$ cat src/rtl/mem_ctrl_pkg.sv
// mem_ctrl_pkg: state encoding, access-size codes and big-endian lane helper
package mem_ctrl_pkg;
    typedef enum logic [1:0] {IDLE, RD, WR, DONE} state_t;
    localparam logic [1:0] SIZE_BYTE = 2'b00;
    localparam logic [1:0] SIZE_HALF = 2'b01;
    localparam logic [1:0] SIZE_WORD = 2'b10;
    // bit position of the byte at the given offset in a big-endian word: (3-offset)*8
    function automatic logic [4:0] byte_lane_sel(input logic [1:0] offset);
        return {~offset, 3'b000};
    endfunction
endpackage

$ cat src/rtl/mem_access_ctrl_if.sv
// mem_access_ctrl_if: CPU request side and memory port of the access controller
interface mem_access_ctrl_if;
    logic        i_req;
    logic        i_we;
    logic [1:0]  i_size;
    logic        i_sign;
    logic [31:0] i_addr;
    logic [31:0] i_wdata;
    logic        o_ready;
    logic        o_done;
    logic        o_err;
    logic [31:0] o_rdata;
    logic        o_MemRead;
    logic        o_MemWrite;
    logic [31:0] o_addr;
    logic [31:0] o_WriteData;
    logic [31:0] i_MemData;
    modport slave (
        input  i_req, i_we, i_size, i_sign, i_addr, i_wdata, i_MemData,
        output o_ready, o_done, o_err, o_rdata, o_MemRead, o_MemWrite, o_addr, o_WriteData
    );
    modport master (
        output i_req, i_we, i_size, i_sign, i_addr, i_wdata, i_MemData,
        input  o_ready, o_done, o_err, o_rdata, o_MemRead, o_MemWrite, o_addr, o_WriteData
    );
endinterface

$ cat src/rtl/byte_lane_unit.sv
// byte_lane_unit: big-endian sub-word merge into a word and extract/extend out of a word
module byte_lane_unit import mem_ctrl_pkg::*; (
    input  logic [31:0] word,
    input  logic [1:0]  offset,
    input  logic [1:0]  size,
    input  logic        sign,
    input  logic [31:0] wdata,
    output logic [31:0] merged,
    output logic [31:0] extracted
);
    logic [4:0]  sh;
    logic [31:0] lane_mask;
    logic [31:0] lane;
    logic [31:0] fill;
    // the shift is set by the last byte of the access, which is the least significant one
    always_comb begin
        sh = byte_lane_sel(size == SIZE_BYTE ? offset : size == SIZE_HALF ? {offset[1], 1'b1} : 2'b11);
        lane_mask = size == SIZE_BYTE ? 32'h0000_00FF : size == SIZE_HALF ? 32'h0000_FFFF : 32'hFFFF_FFFF;
        lane = (word >> sh) & lane_mask;
        fill = (sign && (size == SIZE_BYTE ? lane[7] : lane[15])) ? ~lane_mask : 32'h0;
        merged = (word & ~(lane_mask << sh)) | ((wdata & lane_mask) << sh);
        extracted = size == SIZE_WORD ? word : lane | fill;
    end
endmodule

$ cat src/rtl/mem_access_ctrl.sv
// mem_access_ctrl: byte/half/word load-store initiator for a word-wide big-endian memory
// Sub-word stores run as read-modify-write; bad requests finish in one cycle with o_err.
module mem_access_ctrl import mem_ctrl_pkg::*; #(
    parameter int MEM_BYTES = 256
) (
    input logic i_clk,
    input logic i_rst,
    mem_access_ctrl_if.slave bus
);
    state_t      state_q, state_d;
    logic        we_q, sign_q, err_q, req_err;
    logic [1:0]  size_q;
    logic [31:0] addr_q, wdata_q, rd_word_q, rdata_q, merged, extracted;
    always_comb begin
        req_err = bus.i_size == 2'b11
               || (bus.i_size == SIZE_HALF && bus.i_addr[0])
               || (bus.i_size == SIZE_WORD && bus.i_addr[1:0] != 2'b00)
               || bus.i_addr >= 32'(MEM_BYTES);
        state_d = state_q == IDLE ? (bus.i_req ? (req_err ? DONE : (bus.i_we && bus.i_size == SIZE_WORD) ? WR : RD) : IDLE)
                : state_q == RD   ? (we_q ? WR : DONE)
                : state_q == WR   ? DONE
                : IDLE;
    end
    always_ff @(posedge i_clk) begin
        if (i_rst) state_q <= IDLE;
        else       state_q <= state_d;
    end
    // the lane unit extracts from live memory data in RD and merges into the latched word in WR
    byte_lane_unit u_lane (
        .word      (state_q == RD ? bus.i_MemData : rd_word_q),
        .offset    (addr_q[1:0]),
        .size      (size_q),
        .sign      (sign_q),
        .wdata     (wdata_q),
        .merged    (merged),
        .extracted (extracted)
    );
    always_ff @(posedge i_clk) begin
        if (i_rst) begin
            we_q      <= 1'b0;
            sign_q    <= 1'b0;
            err_q     <= 1'b0;
            size_q    <= 2'b00;
            addr_q    <= 32'h0;
            wdata_q   <= 32'h0;
            rd_word_q <= 32'h0;
            rdata_q   <= 32'h0;
        end else begin
            if (state_q == IDLE && bus.i_req) begin
                we_q    <= bus.i_we;
                sign_q  <= bus.i_sign;
                err_q   <= req_err;
                size_q  <= bus.i_size;
                addr_q  <= bus.i_addr;
                wdata_q <= bus.i_wdata;
            end
            if (state_q == RD) begin
                rd_word_q <= bus.i_MemData;
                if (!we_q) rdata_q <= extracted;
            end
        end
    end
    assign bus.o_ready     = state_q == IDLE;
    assign bus.o_done      = state_q == DONE;
    assign bus.o_err       = state_q == DONE && err_q;
    assign bus.o_rdata     = rdata_q;
    assign bus.o_MemRead   = state_q == RD;
    assign bus.o_MemWrite  = state_q == WR && !i_rst;
    assign bus.o_addr      = (state_q == RD || state_q == WR) ? {addr_q[31:2], 2'b00} : 32'h0;
    assign bus.o_WriteData = state_q == WR ? merged : 32'h0;
endmodule

$ cat src/flat_wrapper.sv
// flat-port wrapper written by rule: the top's interface ports become plain ports
module mem_access_ctrl_flat import mem_ctrl_pkg::*;
#(
    parameter int MEM_BYTES = 256
)
  (i_clk, i_rst, bus_i_req, bus_i_we, bus_i_size, bus_i_sign, bus_i_addr, bus_i_wdata, bus_i_MemData, bus_o_ready, bus_o_done, bus_o_err, bus_o_rdata, bus_o_MemRead, bus_o_MemWrite, bus_o_addr, bus_o_WriteData);
  mem_access_ctrl_if bus_i ();
  input logic i_clk;
  input logic i_rst;
  input wire logic [$bits(bus_i.i_req)-1:0] bus_i_req;
  input wire logic [$bits(bus_i.i_we)-1:0] bus_i_we;
  input wire logic [$bits(bus_i.i_size)-1:0] bus_i_size;
  input wire logic [$bits(bus_i.i_sign)-1:0] bus_i_sign;
  input wire logic [$bits(bus_i.i_addr)-1:0] bus_i_addr;
  input wire logic [$bits(bus_i.i_wdata)-1:0] bus_i_wdata;
  input wire logic [$bits(bus_i.i_MemData)-1:0] bus_i_MemData;
  output wire logic [$bits(bus_i.o_ready)-1:0] bus_o_ready;
  output wire logic [$bits(bus_i.o_done)-1:0] bus_o_done;
  output wire logic [$bits(bus_i.o_err)-1:0] bus_o_err;
  output wire logic [$bits(bus_i.o_rdata)-1:0] bus_o_rdata;
  output wire logic [$bits(bus_i.o_MemRead)-1:0] bus_o_MemRead;
  output wire logic [$bits(bus_i.o_MemWrite)-1:0] bus_o_MemWrite;
  output wire logic [$bits(bus_i.o_addr)-1:0] bus_o_addr;
  output wire logic [$bits(bus_i.o_WriteData)-1:0] bus_o_WriteData;
  assign bus_i.i_req = bus_i_req;
  assign bus_i.i_we = bus_i_we;
  assign bus_i.i_size = bus_i_size;
  assign bus_i.i_sign = bus_i_sign;
  assign bus_i.i_addr = bus_i_addr;
  assign bus_i.i_wdata = bus_i_wdata;
  assign bus_i.i_MemData = bus_i_MemData;
  assign bus_o_ready = bus_i.o_ready;
  assign bus_o_done = bus_i.o_done;
  assign bus_o_err = bus_i.o_err;
  assign bus_o_rdata = bus_i.o_rdata;
  assign bus_o_MemRead = bus_i.o_MemRead;
  assign bus_o_MemWrite = bus_i.o_MemWrite;
  assign bus_o_addr = bus_i.o_addr;
  assign bus_o_WriteData = bus_i.o_WriteData;
  mem_access_ctrl #(.MEM_BYTES(MEM_BYTES)) u_core (.i_clk(i_clk), .i_rst(i_rst), .bus(bus_i));
endmodule
$ cat config.mk
export PLATFORM = ihp-sg13g2
export DESIGN_NAME = mem_access_ctrl_flat
export DESIGN_NICKNAME = d
export VERILOG_FILES = /design/src/rtl/mem_ctrl_pkg.sv /design/src/rtl/mem_access_ctrl_if.sv /design/src/rtl/byte_lane_unit.sv /design/src/rtl/mem_access_ctrl.sv /design/src/flat_wrapper.sv
export SDC_FILE = /design/constraint.sdc
export NUM_CORES = 1
export LEC_CHECK = 0
export ABC_AREA = 1
export BUFFER_PORTS_ARGS = -buffer_cell sg13g2_buf_2
export CORE_MARGIN = 20
export CORE_UTILIZATION = 55
export CTS_CLUSTER_DIAMETER = 50
export DETAILED_ROUTE_END_ITERATION = 10
export PLACE_DENSITY_LB_ADDON = 0.1
export SYNTH_ARGS = -nofsm -noshare
export SYNTH_HDL_FRONTEND = slang
export SYNTH_HIERARCHICAL = 1
export SYNTH_SLANG_ARGS = --single-unit
$ cat constraint.sdc
create_clock -name i_clk -period 2.1 [get_ports i_clk]
set_clock_uncertainty 0.05 [all_clocks]
set_input_delay 0.525 -clock i_clk [delete_from_list [all_inputs] [get_ports i_clk]]
set_output_delay 0.525 -clock i_clk [all_outputs]
set_load 0.02 [all_outputs]
== Word level (Yosys, flattened, before mapping) ==
Cells that the tools add are included.
W data, S select, Z words.

* Output and inout port bits: 101
* Word-level logic and storage cells: 63
* Bits in registers: 135
* Input port bits: 103

* Multiplexer cells: 17
* Shift-type cells: 3
* Eq/ne operators: 8
* Bitwise logic cells: 9
* Reduce and logical (&&, ||, !) cells: 16
* Magnitude comparators: 1

{| class="wikitable"
|+ Operator list
! kind !! number
|-
| $mux W32 || 7
|-
| $and A32 B32 Y32 || 3
|-
| $not A32 Y32 || 2
|-
| $or A32 B32 Y32 || 2
|-
| $shl A32 B5 Y32 || 2
|-
| $ge A32 B9 Y1 const B || 1
|-
| $shr A32 B5 Y32 || 1
|-
| $mux W2 || 8
|-
| $eq A2 B2 Y1 const B || 5
|-
| $logic_and A1 B1 Y1 || 7
|-
| $eq A2 B1 Y1 const B || 3
|-
| $logic_not A2 Y1 || 2
|-
| $logic_or A1 B1 Y1 || 4
|-
| $mux W1 || 2
|-
| $not A2 Y2 || 1
|-
| $reduce_and A2 Y1 || 1
|-
| $reduce_bool A2 Y1 || 1
|-
| $logic_not A1 Y1 || 1
|-
| $not A1 Y1 || 1
|}

== Longest topological paths before layout ==
Gate-level depths: netlist of the first run.

* Depth in word-level cells: 11
* Gate-level depth with buffers: 19
* Gate-level depth less buffers: 15

== Cells and area by module ==
Netlist of the first run, hierarchy kept.

{| class="wikitable"
|+ Modules (own cells, without submodules)
! module !! cells an instance !! times used !! sequential area each (um^2) !! area each (um^2)
|-
| mem_access_ctrl || 737 || 1 || 6613.5 || 11592.2
|-
| byte_lane_unit || 233 || 1 || 0.0 || 1998.9
|}

== Least setup slack after synthesis of the first run ==
No wires, ideal clock.

* Path kind: register -> output
* Start: register u_core.size_q[1]
* End: output port bus_o_WriteData[25]
* Data required time: 1.525 ns
* Buffers on the path: 3
* Stages on the path, launching flop included: 10
* Slack: 0.483 ns
* Arrival time: 1.042 ns
* Cells stage by stage: dfrbpq_1 > buf_8 > nor2_2 > buf_2 > nand2_1 > o21ai_1 > buf_1 > a22oi_1 > o21ai_1 > nor2b_1

* Cells in the longest elaborated chain, start to end: 9
* Elaborated cells on any way between the ends: 14
* Classes of those cells: 1 x eq/ne; 2 x shift; 5 x mux; 5 x bitwise; 1 x reduce/logical

{| class="wikitable"
|+ Ends and longest elaborated chain
! what !! RTL line !! text
|-
| start, declared || mem_access_ctrl.sv:12 || <nowiki>logic [1:0] size_q;</nowiki>
|-
| start signal, assigned || mem_access_ctrl.sv:53 || <nowiki>size_q <= bus.i_size;</nowiki>
|-
| $eq A2 B1 Y1 || byte_lane_unit.sv:17, byte_lane_unit.sv:18 ||
|-
| $mux W2 (2 in a row) || byte_lane_unit.sv:17 || <nowiki>sh = byte_lane_sel(size == SIZE_BYTE ? offset : size == SIZE_HALF ? {offset[1], 1'b1} : 2'b11);</nowiki>
|-
| $not A2 Y2 || mem_ctrl_pkg.sv:9 || <nowiki>return {~offset, 3'b000};</nowiki>
|-
| $shl A32 B5 Y32 || byte_lane_unit.sv:21 || <nowiki>merged = (word & ~(lane_mask << sh)) | ((wdata & lane_mask) << sh);</nowiki>
|-
| $not A32 Y32 || byte_lane_unit.sv:21 ||
|-
| $and A32 B32 Y32 || byte_lane_unit.sv:21 ||
|-
| $or A32 B32 Y32 (*) || byte_lane_unit.sv:21 ||
|-
| named net u_core.merged[25] || mem_access_ctrl.sv:13 || <nowiki>logic [31:0] addr_q, wdata_q, rd_word_q, rdata_q, merged, extracted;</nowiki>
|-
| $mux W32 (*) || mem_access_ctrl.sv:70 || <nowiki>assign bus.o_WriteData = state_q == WR ? merged : 32'h0;</nowiki>
|-
| end, declared || flat_wrapper.sv:24 || <nowiki>output wire logic [$bits(bus_i.o_WriteData)-1:0] bus_o_WriteData;</nowiki>
|}

Mark *: on every way through the listed nets, which the timed path passes. The rest lies on a longest branch.

== Final worst setup path of the first run ==
* Start: register u_core.size_q[0]
* End: output port bus_o_WriteData[29]

Same word-level chain as after synthesis.

==> results of run 1 <==
flip-flops by register name (all words and copies together) (netlist names):
signal / count
u_core/rd_word_q: 32
u_core/err_q: 1
u_core/size_q: 2
u_core/wdata_q: 32
u_core/we_q: 1
u_core/addr_q: 32
u_core/state_q: 2
u_core/sign_q: 1
u_core/bus.o_rdata: 32
cell usage in the layout, fill, tap and decap left out, types with 6 or more instances in the layout:
cell,count
buf_1,106
nor2b_2,8
nor2_1,51
buf_4,7
a21oi_1,147
nand2_2,67
nor2b_1,36
nand3_1,30
buf_8,48
buf_2,205
a22oi_1,16
nand2_1,120
nor2_2,6
buf_16,17
tiehi,135
inv_1,130
o21ai_1,143
dfrbpq_1,131
worst max-delay path by stage:
stage | from | endpoint | cells after the start
after floorplan | u_core/size_q[1] | bus_o_WriteData[25] | 9
after global placement | u_core/state_q[0] | u_core/bus.o_rdata[27] | 14
after detailed placement | bus_i_MemData[31] | u_core/bus.o_rdata[17] | 14
after CTS | u_core/state_q[0] | bus_o_WriteData[8] | 11
after global routing | u_core/size_q[0] | bus_o_WriteData[30] | 9
final | u_core/size_q[0] | bus_o_WriteData[29] | 9
cells in the mapped netlist:
cell type / count / area [sq um]
dfrbpq_1: 135 / 6610
nor2b_1: 44 / 399
inv_2: 3 / 21.8
a21oi_1: 147 / 1330
a221oi_1: 4 / 58.1
o21ai_1: 143 / 1300
buf_8: 9 / 212
buf_2: 22 / 200
buf_4: 18 / 261
tielo: 1 / 7.26
nand2_1: 174 / 1260
buf_1: 24 / 174
nand3_1: 30 / 272
nand4_1: 1 / 10.9
a22oi_1: 16 / 174
nor2_1: 52 / 377
nand2_2: 13 / 142
inv_1: 126 / 686
and2_1: 1 / 9.07
nor2_2: 5 / 54.4
inv_8: 1 / 18.1
tiehi: 1 / 7.26
through the flow:
stage	setup slack, ps	setup TNS, ps	area (sq um)
after floorplan	483	0	14600
after global placement	249	0	16300
after detailed placement	164	0	16300
after CTS	1.91	0	18100
after global routing	-49.9	-496	18600
final	25.0	0	18600
cells by family (layout without fill, tap and decap cells):
| group | Yosys count | after routing | share of synthesized area [%] |
|---|---|---|---|
| AOI/OAI and AO/OA | 310 | 310 | 21.1 |
| buffers and inverters | 203 | 520 | 11.6 |
| DFF | 135 | 135 | 48.7 |
| other | 2 | 137 | 0.107 |
| and+or+nand+nor | 320 | 320 | 18.6 |
power by group:
group	total, mW	internal, mW	switching, mW
logic	2.14	0.830	1.32
clock network	3.22	2.27	0.955
registers	4.12	4.00	0.120
metal layers:
layer,wire [microns],share of wire [%],vias up
Metal3,15700,45,315
Metal1,-,-,3992
Metal2,17600,50,3478
Metal5,14,0.040,-
Metal4,1560,4.5,4
timing repair:
action                                  4_1_cts  5_1_grt
pin swaps                                     5       20
gates resized for setup                      33       78
endpoints found under the setup margin       32       55
setup buffers                                 8       25
layout make-up:
class	instances	area share [%]
Tie cell	137	5.33
Multi-Input combinational cell	630	30.1
Sequential cell	135	35.5
Inverter	130	3.96
Clock buffer	49	8.07
Clock inverter	7	0.204
Timing Repair Buffer	334	16.8
critical path, cell delays in order (launching register included):
cell      delay, ps
dfrbpq_2        180
nor2_2          110
buf_1            90
nand2_1          80
o21ai_1          90
buf_4           170
a22oi_1          80
o21ai_1          70
nor2b_1         140
buf_2           120
==> metrics.yaml, run 1 <==
use_metal3_pct: 18.8
cp_max_fo: 8
grt_pass1_wl_mm: 51.3
worst_pin_slew_ps: 356
ant_nets: 0
avgSynthCellArea_sq_um: 14.0
hold_end: "u_core/bus.o_rdata[10]"
antenna_cells: 0
status: "finished, violations left"
instances_no_fill: 1422
worstReg2RegEnd: "u_core/bus.o_rdata[17]"
fanout_violations: 1
root_buffer: "buf_8"
rsz0062_at_grt: "true"
drv_slew: 0
grt_usage_pct: 11.6
dieArea_sq_um: 38900
initial_utilization_pct: 57.3
first_pass_iters: 5
setup_viol: 0
final_util_pct: 78.6
io_pins: 204
drc: 0
hold_violations: 0
grt_use_metal4_pct: 0
violations: "fanout limit"
slew_headroom_pct: 85.8
fillerInstances: 1087
clock_latency_ps: 370
drive_gt1_share_pct: 25.9
syn_area_sq_um: 13600
dp.cells: 1333
grt.busiest_layer: "Metal2"
p_total_mw: 9.49
grt_antenna_before_repair: 0
cp-end-kind: "primary output"
clock-sinks: 135
cp.required_ps: 1520
die_h_microns: 197
worstHoldPathCells: 2
cts_buffers: 49
wl_mm: 34.8
leakagePower_nw: 449
dpl.hpwl_mm: 27.3
ir_worst_vdd_mv: 8.65
rows: 40
netlist_instances: 970
seqCellArea_sq_um: 6620
multi_input_area_sq_um: 5620
critPathKind: "reg2out"
hp-start: "u_core/bus.o_rdata[10]"
cts_max_path_buffers: 3
io_buffers: 201
overflow: 0
area.growth.synth_to_final_pct: 37.2
period_needed_ps: 2080
hold_buffers: 0
max_freq_mhz: 482
ctsHtreeMaxLevel: 5
hold_ws_ps: 233
fin_nets: 1520
drtIter0Drc: 492
yosysUniqueCellTypes: 22
cap_violations: 0
yosys_warnings: 5
start_kind: "flop"
viasPerCell: 5.48
wl_per_cell_microns: 24.5
core_sq_um: 23700
cellPowerDensity_nw_per_um2: 509
r2r-start: "u_core/state_q[0]"
tapCellCount: 0
grt_max_degree: 17
clkTransAtPathRegs_ps: 20
num_vias: 7789
die_w_microns: 197
cts_tree: "built"
reg2reg_slack_ps: 240
first_global_vias: 7537
synth.ff_latch_count: 135
gr-usage-metal2_pct: 28.6
worst_r2r_path_depth: 18
hold_class: "reg2reg"
finalCritPeriodShare_pct: 98.8
critPathArrivalTime_ps: 1500
place.gp.congestion: 0.579
synth-seq-area-share_pct: 48.7
(Power assumes the default switching activity.)
==> inputs of run 2 (changes only) <==
--- a/config.mk
+++ b/config.mk
@@ -8,7 +8,8 @@
 export ABC_AREA = 1
 export BUFFER_PORTS_ARGS = -buffer_cell sg13g2_buf_2
 export CORE_MARGIN = 20
-export CORE_UTILIZATION = 55
+export CORE_UTILIZATION = 59
+export CTS_BUF_LIST = sg13g2_buf_16
 export CTS_CLUSTER_DIAMETER = 50
 export DETAILED_ROUTE_END_ITERATION = 10
 export PLACE_DENSITY_LB_ADDON = 0.1
==> constraint.sdc (replaced) <==
create_clock -name i_clk -period 2.5 [get_ports i_clk]
set_clock_uncertainty 0.05 [all_clocks]
set_input_delay 0.625 -clock i_clk [delete_from_list [all_inputs] [get_ports i_clk]]
set_output_delay 0.625 -clock i_clk [all_outputs]
set_load 0.02 [all_outputs]
==> metrics.yaml, run 2 (same netlist as run 1, synthesis figures left out) <==
status: "finished, violations left"
viasPerCell: 5.55  # +1.3%
hp-start: "u_core/bus.o_rdata[16]"
clock-sinks: 135  # unchanged
start_kind: "flop"
dpl.hpwl_mm: 27.3  # +0.10%
final_common_cell: "buf_2"
die_w_microns: 192  # -2.7%
period_needed_ps: 2390
die_h_microns: 192  # -2.7%
first_pass_iters: 5  # unchanged
final_util_pct: 83.2  # +4.6 points
root_buffer: "buf_16"
combPwrFrac_pct: 17.8  # -4.8 points
switching_share_pct: 23.8  # -1.5 points
grt_max_degree: 17  # unchanged
cellPowerDensity_nw_per_um2: 476  # -6.4%
setup_viol: 0  # unchanged
worstSetupStartpoint: "u_core/size_q[1]"
hold_violations: 0  # unchanged
hold_class: "reg2reg"
ir_worst_vdd_mv: 3.63  # -58%
cp.required_ps: 1820  # +300 ps
worstHoldPathCells: 2  # unchanged
cp-end-kind: "primary output"
power.switching_mw: 2.10  # -12%
finalCritPeriodShare_pct: 95.7
core_sq_um: 22300  # -6.1%
slew_headroom_pct: 85.2  # -0.60 points
seqPwrFrac_pct: 39.2  # -4.2 points
worst_r2r_path_depth: 17  # -1
violations: "fanout limit"
cap_violations: 0  # unchanged
fanout_violations: 1  # unchanged
final_cell_mix: "buf_2, nand2_1, a21oi_1"
antenna_cells: 0  # unchanged
drive_gt1_share_pct: 20.1  # -5.8 points
critPathKind: "reg2out"
ctsHtreeMaxLevel: 5  # unchanged
leakagePower_nw: 389  # -13%
worst_pin_slew_ps: 371  # +15.2 ps
clkTransAtPathRegs_ps: 20  # about the same
drv_slew: 0  # unchanged
clock_latency_ps: 280  # -90 ps
io_pins: 204  # unchanged
wl_mm: 34.8  # -0.11%
cts_max_path_buffers: 3  # unchanged
critPathArrivalTime_ps: 1720  # +220 ps
clockPowerShare_pct: 42.9  # +9.0 points
drtIter0Drc: 626  # +27%
cp_max_fo: 8  # unchanged
grt_antenna_before_repair: 0  # unchanged
io_buffers: 201  # unchanged
initial_utilization_pct: 61.0  # +3.7 points
hold_buffers: 0  # unchanged
dieArea_sq_um: 36800  # -5.4%
grt_pass1_wl_mm: 52.2  # +1.8%
place.gp.congestion: 0.622  # +7.4%
rows: 39  # -2.5%
wl_per_cell_microns: 25.1  # +2.5%
num_vias: 7693  # -1.2%
rsz0062_at_grt: "false"
place_area_sq_um: 16300  # -0.37%
first_global_vias: 7523  # -0.19%
max_freq_mhz: 418
area.growth.synth_to_final_pct: 36.4
cts_buffers: 49  # unchanged
grt_usage_pct: 12.6  # +1.0 points
tns_ps: 0  # unchanged
cts_tree: "built"
fin_nets: 1484  # -2.4%
drc: 0  # unchanged
ant_nets: 0  # unchanged
p_int_mw: 6.73  # -5.1%
overflow: 0  # unchanged
fillerInstances: 869  # -20%
r2r-start: "u_core/state_q[0]"
stdcell_area_sq_um: 18500  # -0.56%
tapCellCount: 0  # unchanged
==> run 2: repair_timing <==
action,CTS,global route
setup endpoints to repair,0,13
setup buffers,0,1
gates resized for setup,0,2
==> run 2: cell type report <==
| type | instances | area [sq um] | area share (%) |
|---|---|---|---|
| clock buffers | 49 | 2220 | 12.0 |
| clock inverters | 7 | 38.1 | 0.206 |
| inverters | 130 | 726 | 3.91 |
| multi-input cells | 630 | 5390 | 29.1 |
| flip-flops and latches | 135 | 6610 | 35.7 |
| tie cells | 137 | 994 | 5.36 |
| repair buffers | 298 | 2550 | 13.8 |
==> run 2: through the flow <==
step                cells  setup WS, ps  hold WS [ps]  power [mW]
global route         1386          1.16           249        9.11
CTS                  1385          64.3           234        8.82
finish               1386           107           233        8.83
detailed placement   1329           405           228        5.01
floorplan            1105           772           216        4.53
global placement     1329           430           226        4.99
==> run 2: worst max-delay path, cell delays in order, from the launching register on <==
cell and delay (ps):
dfrbpq_1 220, nor2_2 150, nand2_2 100, inv_1 160, buf_1 200, a22oi_1 170, o21ai_1 120, nor2b_1 170
buf_2 140
==> run 2: metal layers <==
layer / wire (microns) / up-vias / global-route usage (%)
Metal1: - / 3931 / -
Metal2: 18000 / 3424 / 32.4
Metal3: 14500 / 323 / 18.8
Metal4: 2140 / 15 / 0.821
Metal5: 181 / - / 0.144
==> run 2: power by group through the flow <==
stage	sequential [mW]	combinational, mW	clock (mW)
finish	3.47	1.57	3.79
global route	3.49	1.72	3.90
CTS	3.47	1.55	3.80
detailed placement	3.48	1.53	0
global placement	3.47	1.51	0
floorplan	3.50	1.03	0
==> run 2: worst paths after layout <==
| kind | to | slack, ps |
|---|---|---|
| worst min-delay path | u_core/bus.o_rdata[16] | 230 |
| worst max-delay path | bus_o_WriteData[27] | 110 |
| worst min register to register | u_core/bus.o_rdata[16] | 230 |
| worst max register to register | u_core/bus.o_rdata[28] | 390 |
==> inputs of run 3 (changes only) <==
--- a/config.mk
+++ b/config.mk
@@ -7,8 +7,11 @@
 export LEC_CHECK = 0
 export ABC_AREA = 1
 export BUFFER_PORTS_ARGS = -buffer_cell sg13g2_buf_2
+export CAP_MARGIN = 0
+export CELL_PAD_IN_SITES_DETAIL_PLACEMENT = 1
+export CELL_PAD_IN_SITES_GLOBAL_PLACEMENT = 1
 export CORE_MARGIN = 20
-export CORE_UTILIZATION = 59
+export CORE_UTILIZATION = 45
 export CTS_BUF_LIST = sg13g2_buf_16
 export CTS_CLUSTER_DIAMETER = 50
 export DETAILED_ROUTE_END_ITERATION = 10
==> metrics.yaml, run 3 (same netlist as run 1, synthesis figures left out) <==
wl_per_cell_microns: 27.9  # +11%
violations: "fanout limit"
fin_nets: 1496  # +0.81%
drive_gt1_share_pct: 20.2  # +0.11 points
cp-end-kind: "primary output"
worstReg2RegEnd: "u_core/bus.o_rdata[24]"
multi_input_area_sq_um: 5390  # unchanged
place_worst_setup_slack_ps: 311  # -93.5 ps
hp-start: "u_core/bus.o_rdata[1]"
cp.required_ps: 1820  # about the same
setup_viol: 0  # unchanged
die_w_microns: 214  # +11%
cp_max_fo: 7  # -1
io_buffers: 201  # unchanged
tapCellCount: 0  # unchanged
grt_pass1_wl_mm: 58.6  # +12%
die_h_microns: 214  # +11%
p_int_mw: 6.75  # +0.21%
grt_usage_pct: 11.4  # -1.2 points
max_freq_mhz: 422  # +1.0%
hold_buffers: 0  # unchanged
initial_utilization_pct: 46.1  # -15 points
power.switching_mw: 2.17  # +3.6%
metal3WireLength_mm: 16.8  # +16%
cellPowerDensity_nw_per_um2: 479  # +0.51%
tns_ps: 0  # unchanged
clockPowerShare_pct: 42.9  # about the same
first_pass_iters: 5  # unchanged
clock_latency_ps: 290  # about the same
reg2reg_slack_ps: 430  # +40 ps
grt_antenna_before_repair: 0  # unchanged
p_total_mw: 8.92  # +1.0%
overflow: 0  # unchanged
drtIter0Drc: 357  # -43%
final_common_cell: "buf_2"
cts_max_path_buffers: 3  # unchanged
area.growth.synth_to_final_pct: 37.1
status: "finished, violations left"
fanout_violations: 1  # unchanged
drv_slew: 0  # unchanged
combPwrFrac_pct: 18.2  # +0.4 points
postLayoutSetupSlackWorst_ps: 131  # +24.1 ps
slew_headroom_pct: 84.8  # -0.43 points
dpl.hpwl_mm: 30.7  # +13%
rows: 45  # +15%
num_vias: 7545  # -1.9%
cts_tree: "built"
leakagePower_nw: 653  # +68%
final_cell_mix: "buf_2, nand2_1, a21oi_1"
finalCritPeriodShare_pct: 94.8  # -0.96 points
ant_nets: 0  # unchanged
wl_mm: 39.0  # +12%
hold_class: "reg2reg"
period_needed_ps: 2370  # -24.1 ps
rsz0062_at_grt: "false"
grt_max_degree: 17  # unchanged
seqCellArea_sq_um: 6610  # unchanged
critPathKind: "reg2out"
worst_pin_slew_ps: 382  # +10.7 ps
core_sq_um: 29500  # +32%
hold_end: "u_core/bus.o_rdata[1]"
worstSetupStartpoint: "u_core/state_q[0]"
io_pins: 204  # unchanged
r2r-start: "u_core/state_q[0]"
seqPwrFrac_pct: 38.9  # -0.3 points
critPathArrivalTime_ps: 1690  # -30 ps
viasPerCell: 5.40  # -2.8%
wl_metal4_mm: 1.04  # -51%
ir_worst_vdd_mv: 19.0  # +420%
cap_violations: 0  # unchanged
clock-sinks: 135  # unchanged
ctsHtreeMaxLevel: 5  # unchanged
worst_r2r_path_depth: 17  # unchanged
place.gp.congestion: 0.565  # -9.1%
dieArea_sq_um: 45700  # +24%
worstHoldPathCells: 2  # unchanged
antenna_cells: 0  # unchanged
wl_metal2_mm: 21.2  # +18%
drc: 0  # unchanged
hold_violations: 0  # unchanged
cts_buffers: 49  # unchanged
fillerInstances: 2090  # +140%
root_buffer: "buf_16"
clkTransAtPathRegs_ps: 20  # about the same
start_kind: "flop"
switching_share_pct: 24.4  # +0.60 points
first_global_vias: 8055  # +7.1%
## run 3: changes by cell type in the layout (fill, tap and decap cells not counted)
| cell | previous run | this run |
|---|---|---|
| buf_1 | 90 | 98 |
| buf_2 | 207 | 211 |
## run 3: worst max path at each step
stage | end | slack [ps] | cells past startpoint
floorplan | bus_o_WriteData[25] | 770 | 5
global route | bus_o_WriteData[28] | 10 | 11
global placement | bus_o_WriteData[13] | 370 | 10
detailed placement | u_core/bus.o_rdata[24] | 310 | 16
finish | bus_o_WriteData[6] | 130 | 12
CTS | bus_o_WriteData[28] | 20 | 10
## run 3: area by class of cell
| type | count | area share (%) |
|---|---|---|
| clock buffers | 49 | 11.9 |
| clock inverters | 7 | 0.204 |
| tie cells | 137 | 5.34 |
| inverters | 130 | 3.89 |
| flip-flops and latches | 135 | 35.5 |
| multi-input cells | 630 | 28.9 |
| repair buffers | 310 | 14.2 |
## run 3: metrics by stage
| step | instance area [sq um] | std cells | util [%] | hold WS, ps |
|---|---|---|---|---|
| 3_3_place_gp | 16300 | 1338 | 55.4 | 228 |
| 3_5_place_dp | 16300 | 1339 | 55.4 | 232 |
| 4_1_cts | 18600 | 1395 | 63.1 | 238 |
| 5_1_grt | 18600 | 1398 | 63.2 | 257 |
| 2_1_floorplan | 14600 | 1105 | - | 216 |
| 6_report | 18600 | 1398 | 63.2 | 236 |
## run 3: what timing repair did
| action | CTS | global route |
|---|---|---|
| setup endpoints to repair | 1 | 30 |
| resized for setup | 1 | 3 |
| setup buffers | 0 | 3 |
| pin swaps | 0 | 1 |
## run 3: critical path, stage by stage (launching register included)
cell and delay (ps):
dfrbpq_1 200, inv_1 50, nor2_2 50, buf_8 90, inv_2 70, buf_1 140, buf_2 150, nand2_1 100
nand2_1 80, inv_1 70, o21ai_1 100, nor2b_1 190, buf_2 150
## run 3: power by group through the flow
stage	clock [mW]	sequential, mW	combinational (mW)
3_3_place_gp	0	3.48	1.55
3_5_place_dp	0	3.49	1.57
4_1_cts	3.84	3.47	1.60
2_1_floorplan	0	3.50	1.03
5_1_grt	3.95	3.49	1.80
6_report	3.83	3.47	1.62
## run 3: routing by layer
| layer | global-route usage [%] | up-vias | part of all wire, % |
|---|---|---|---|
| Metal3 | 17.6 | 141 | 43 |
| Metal1 | - | 3942 | - |
| Metal4 | 0.0977 | 0 | 2.7 |
| Metal5 | 0 | - | 0 |
| Metal2 | 29.3 | 3462 | 54 |
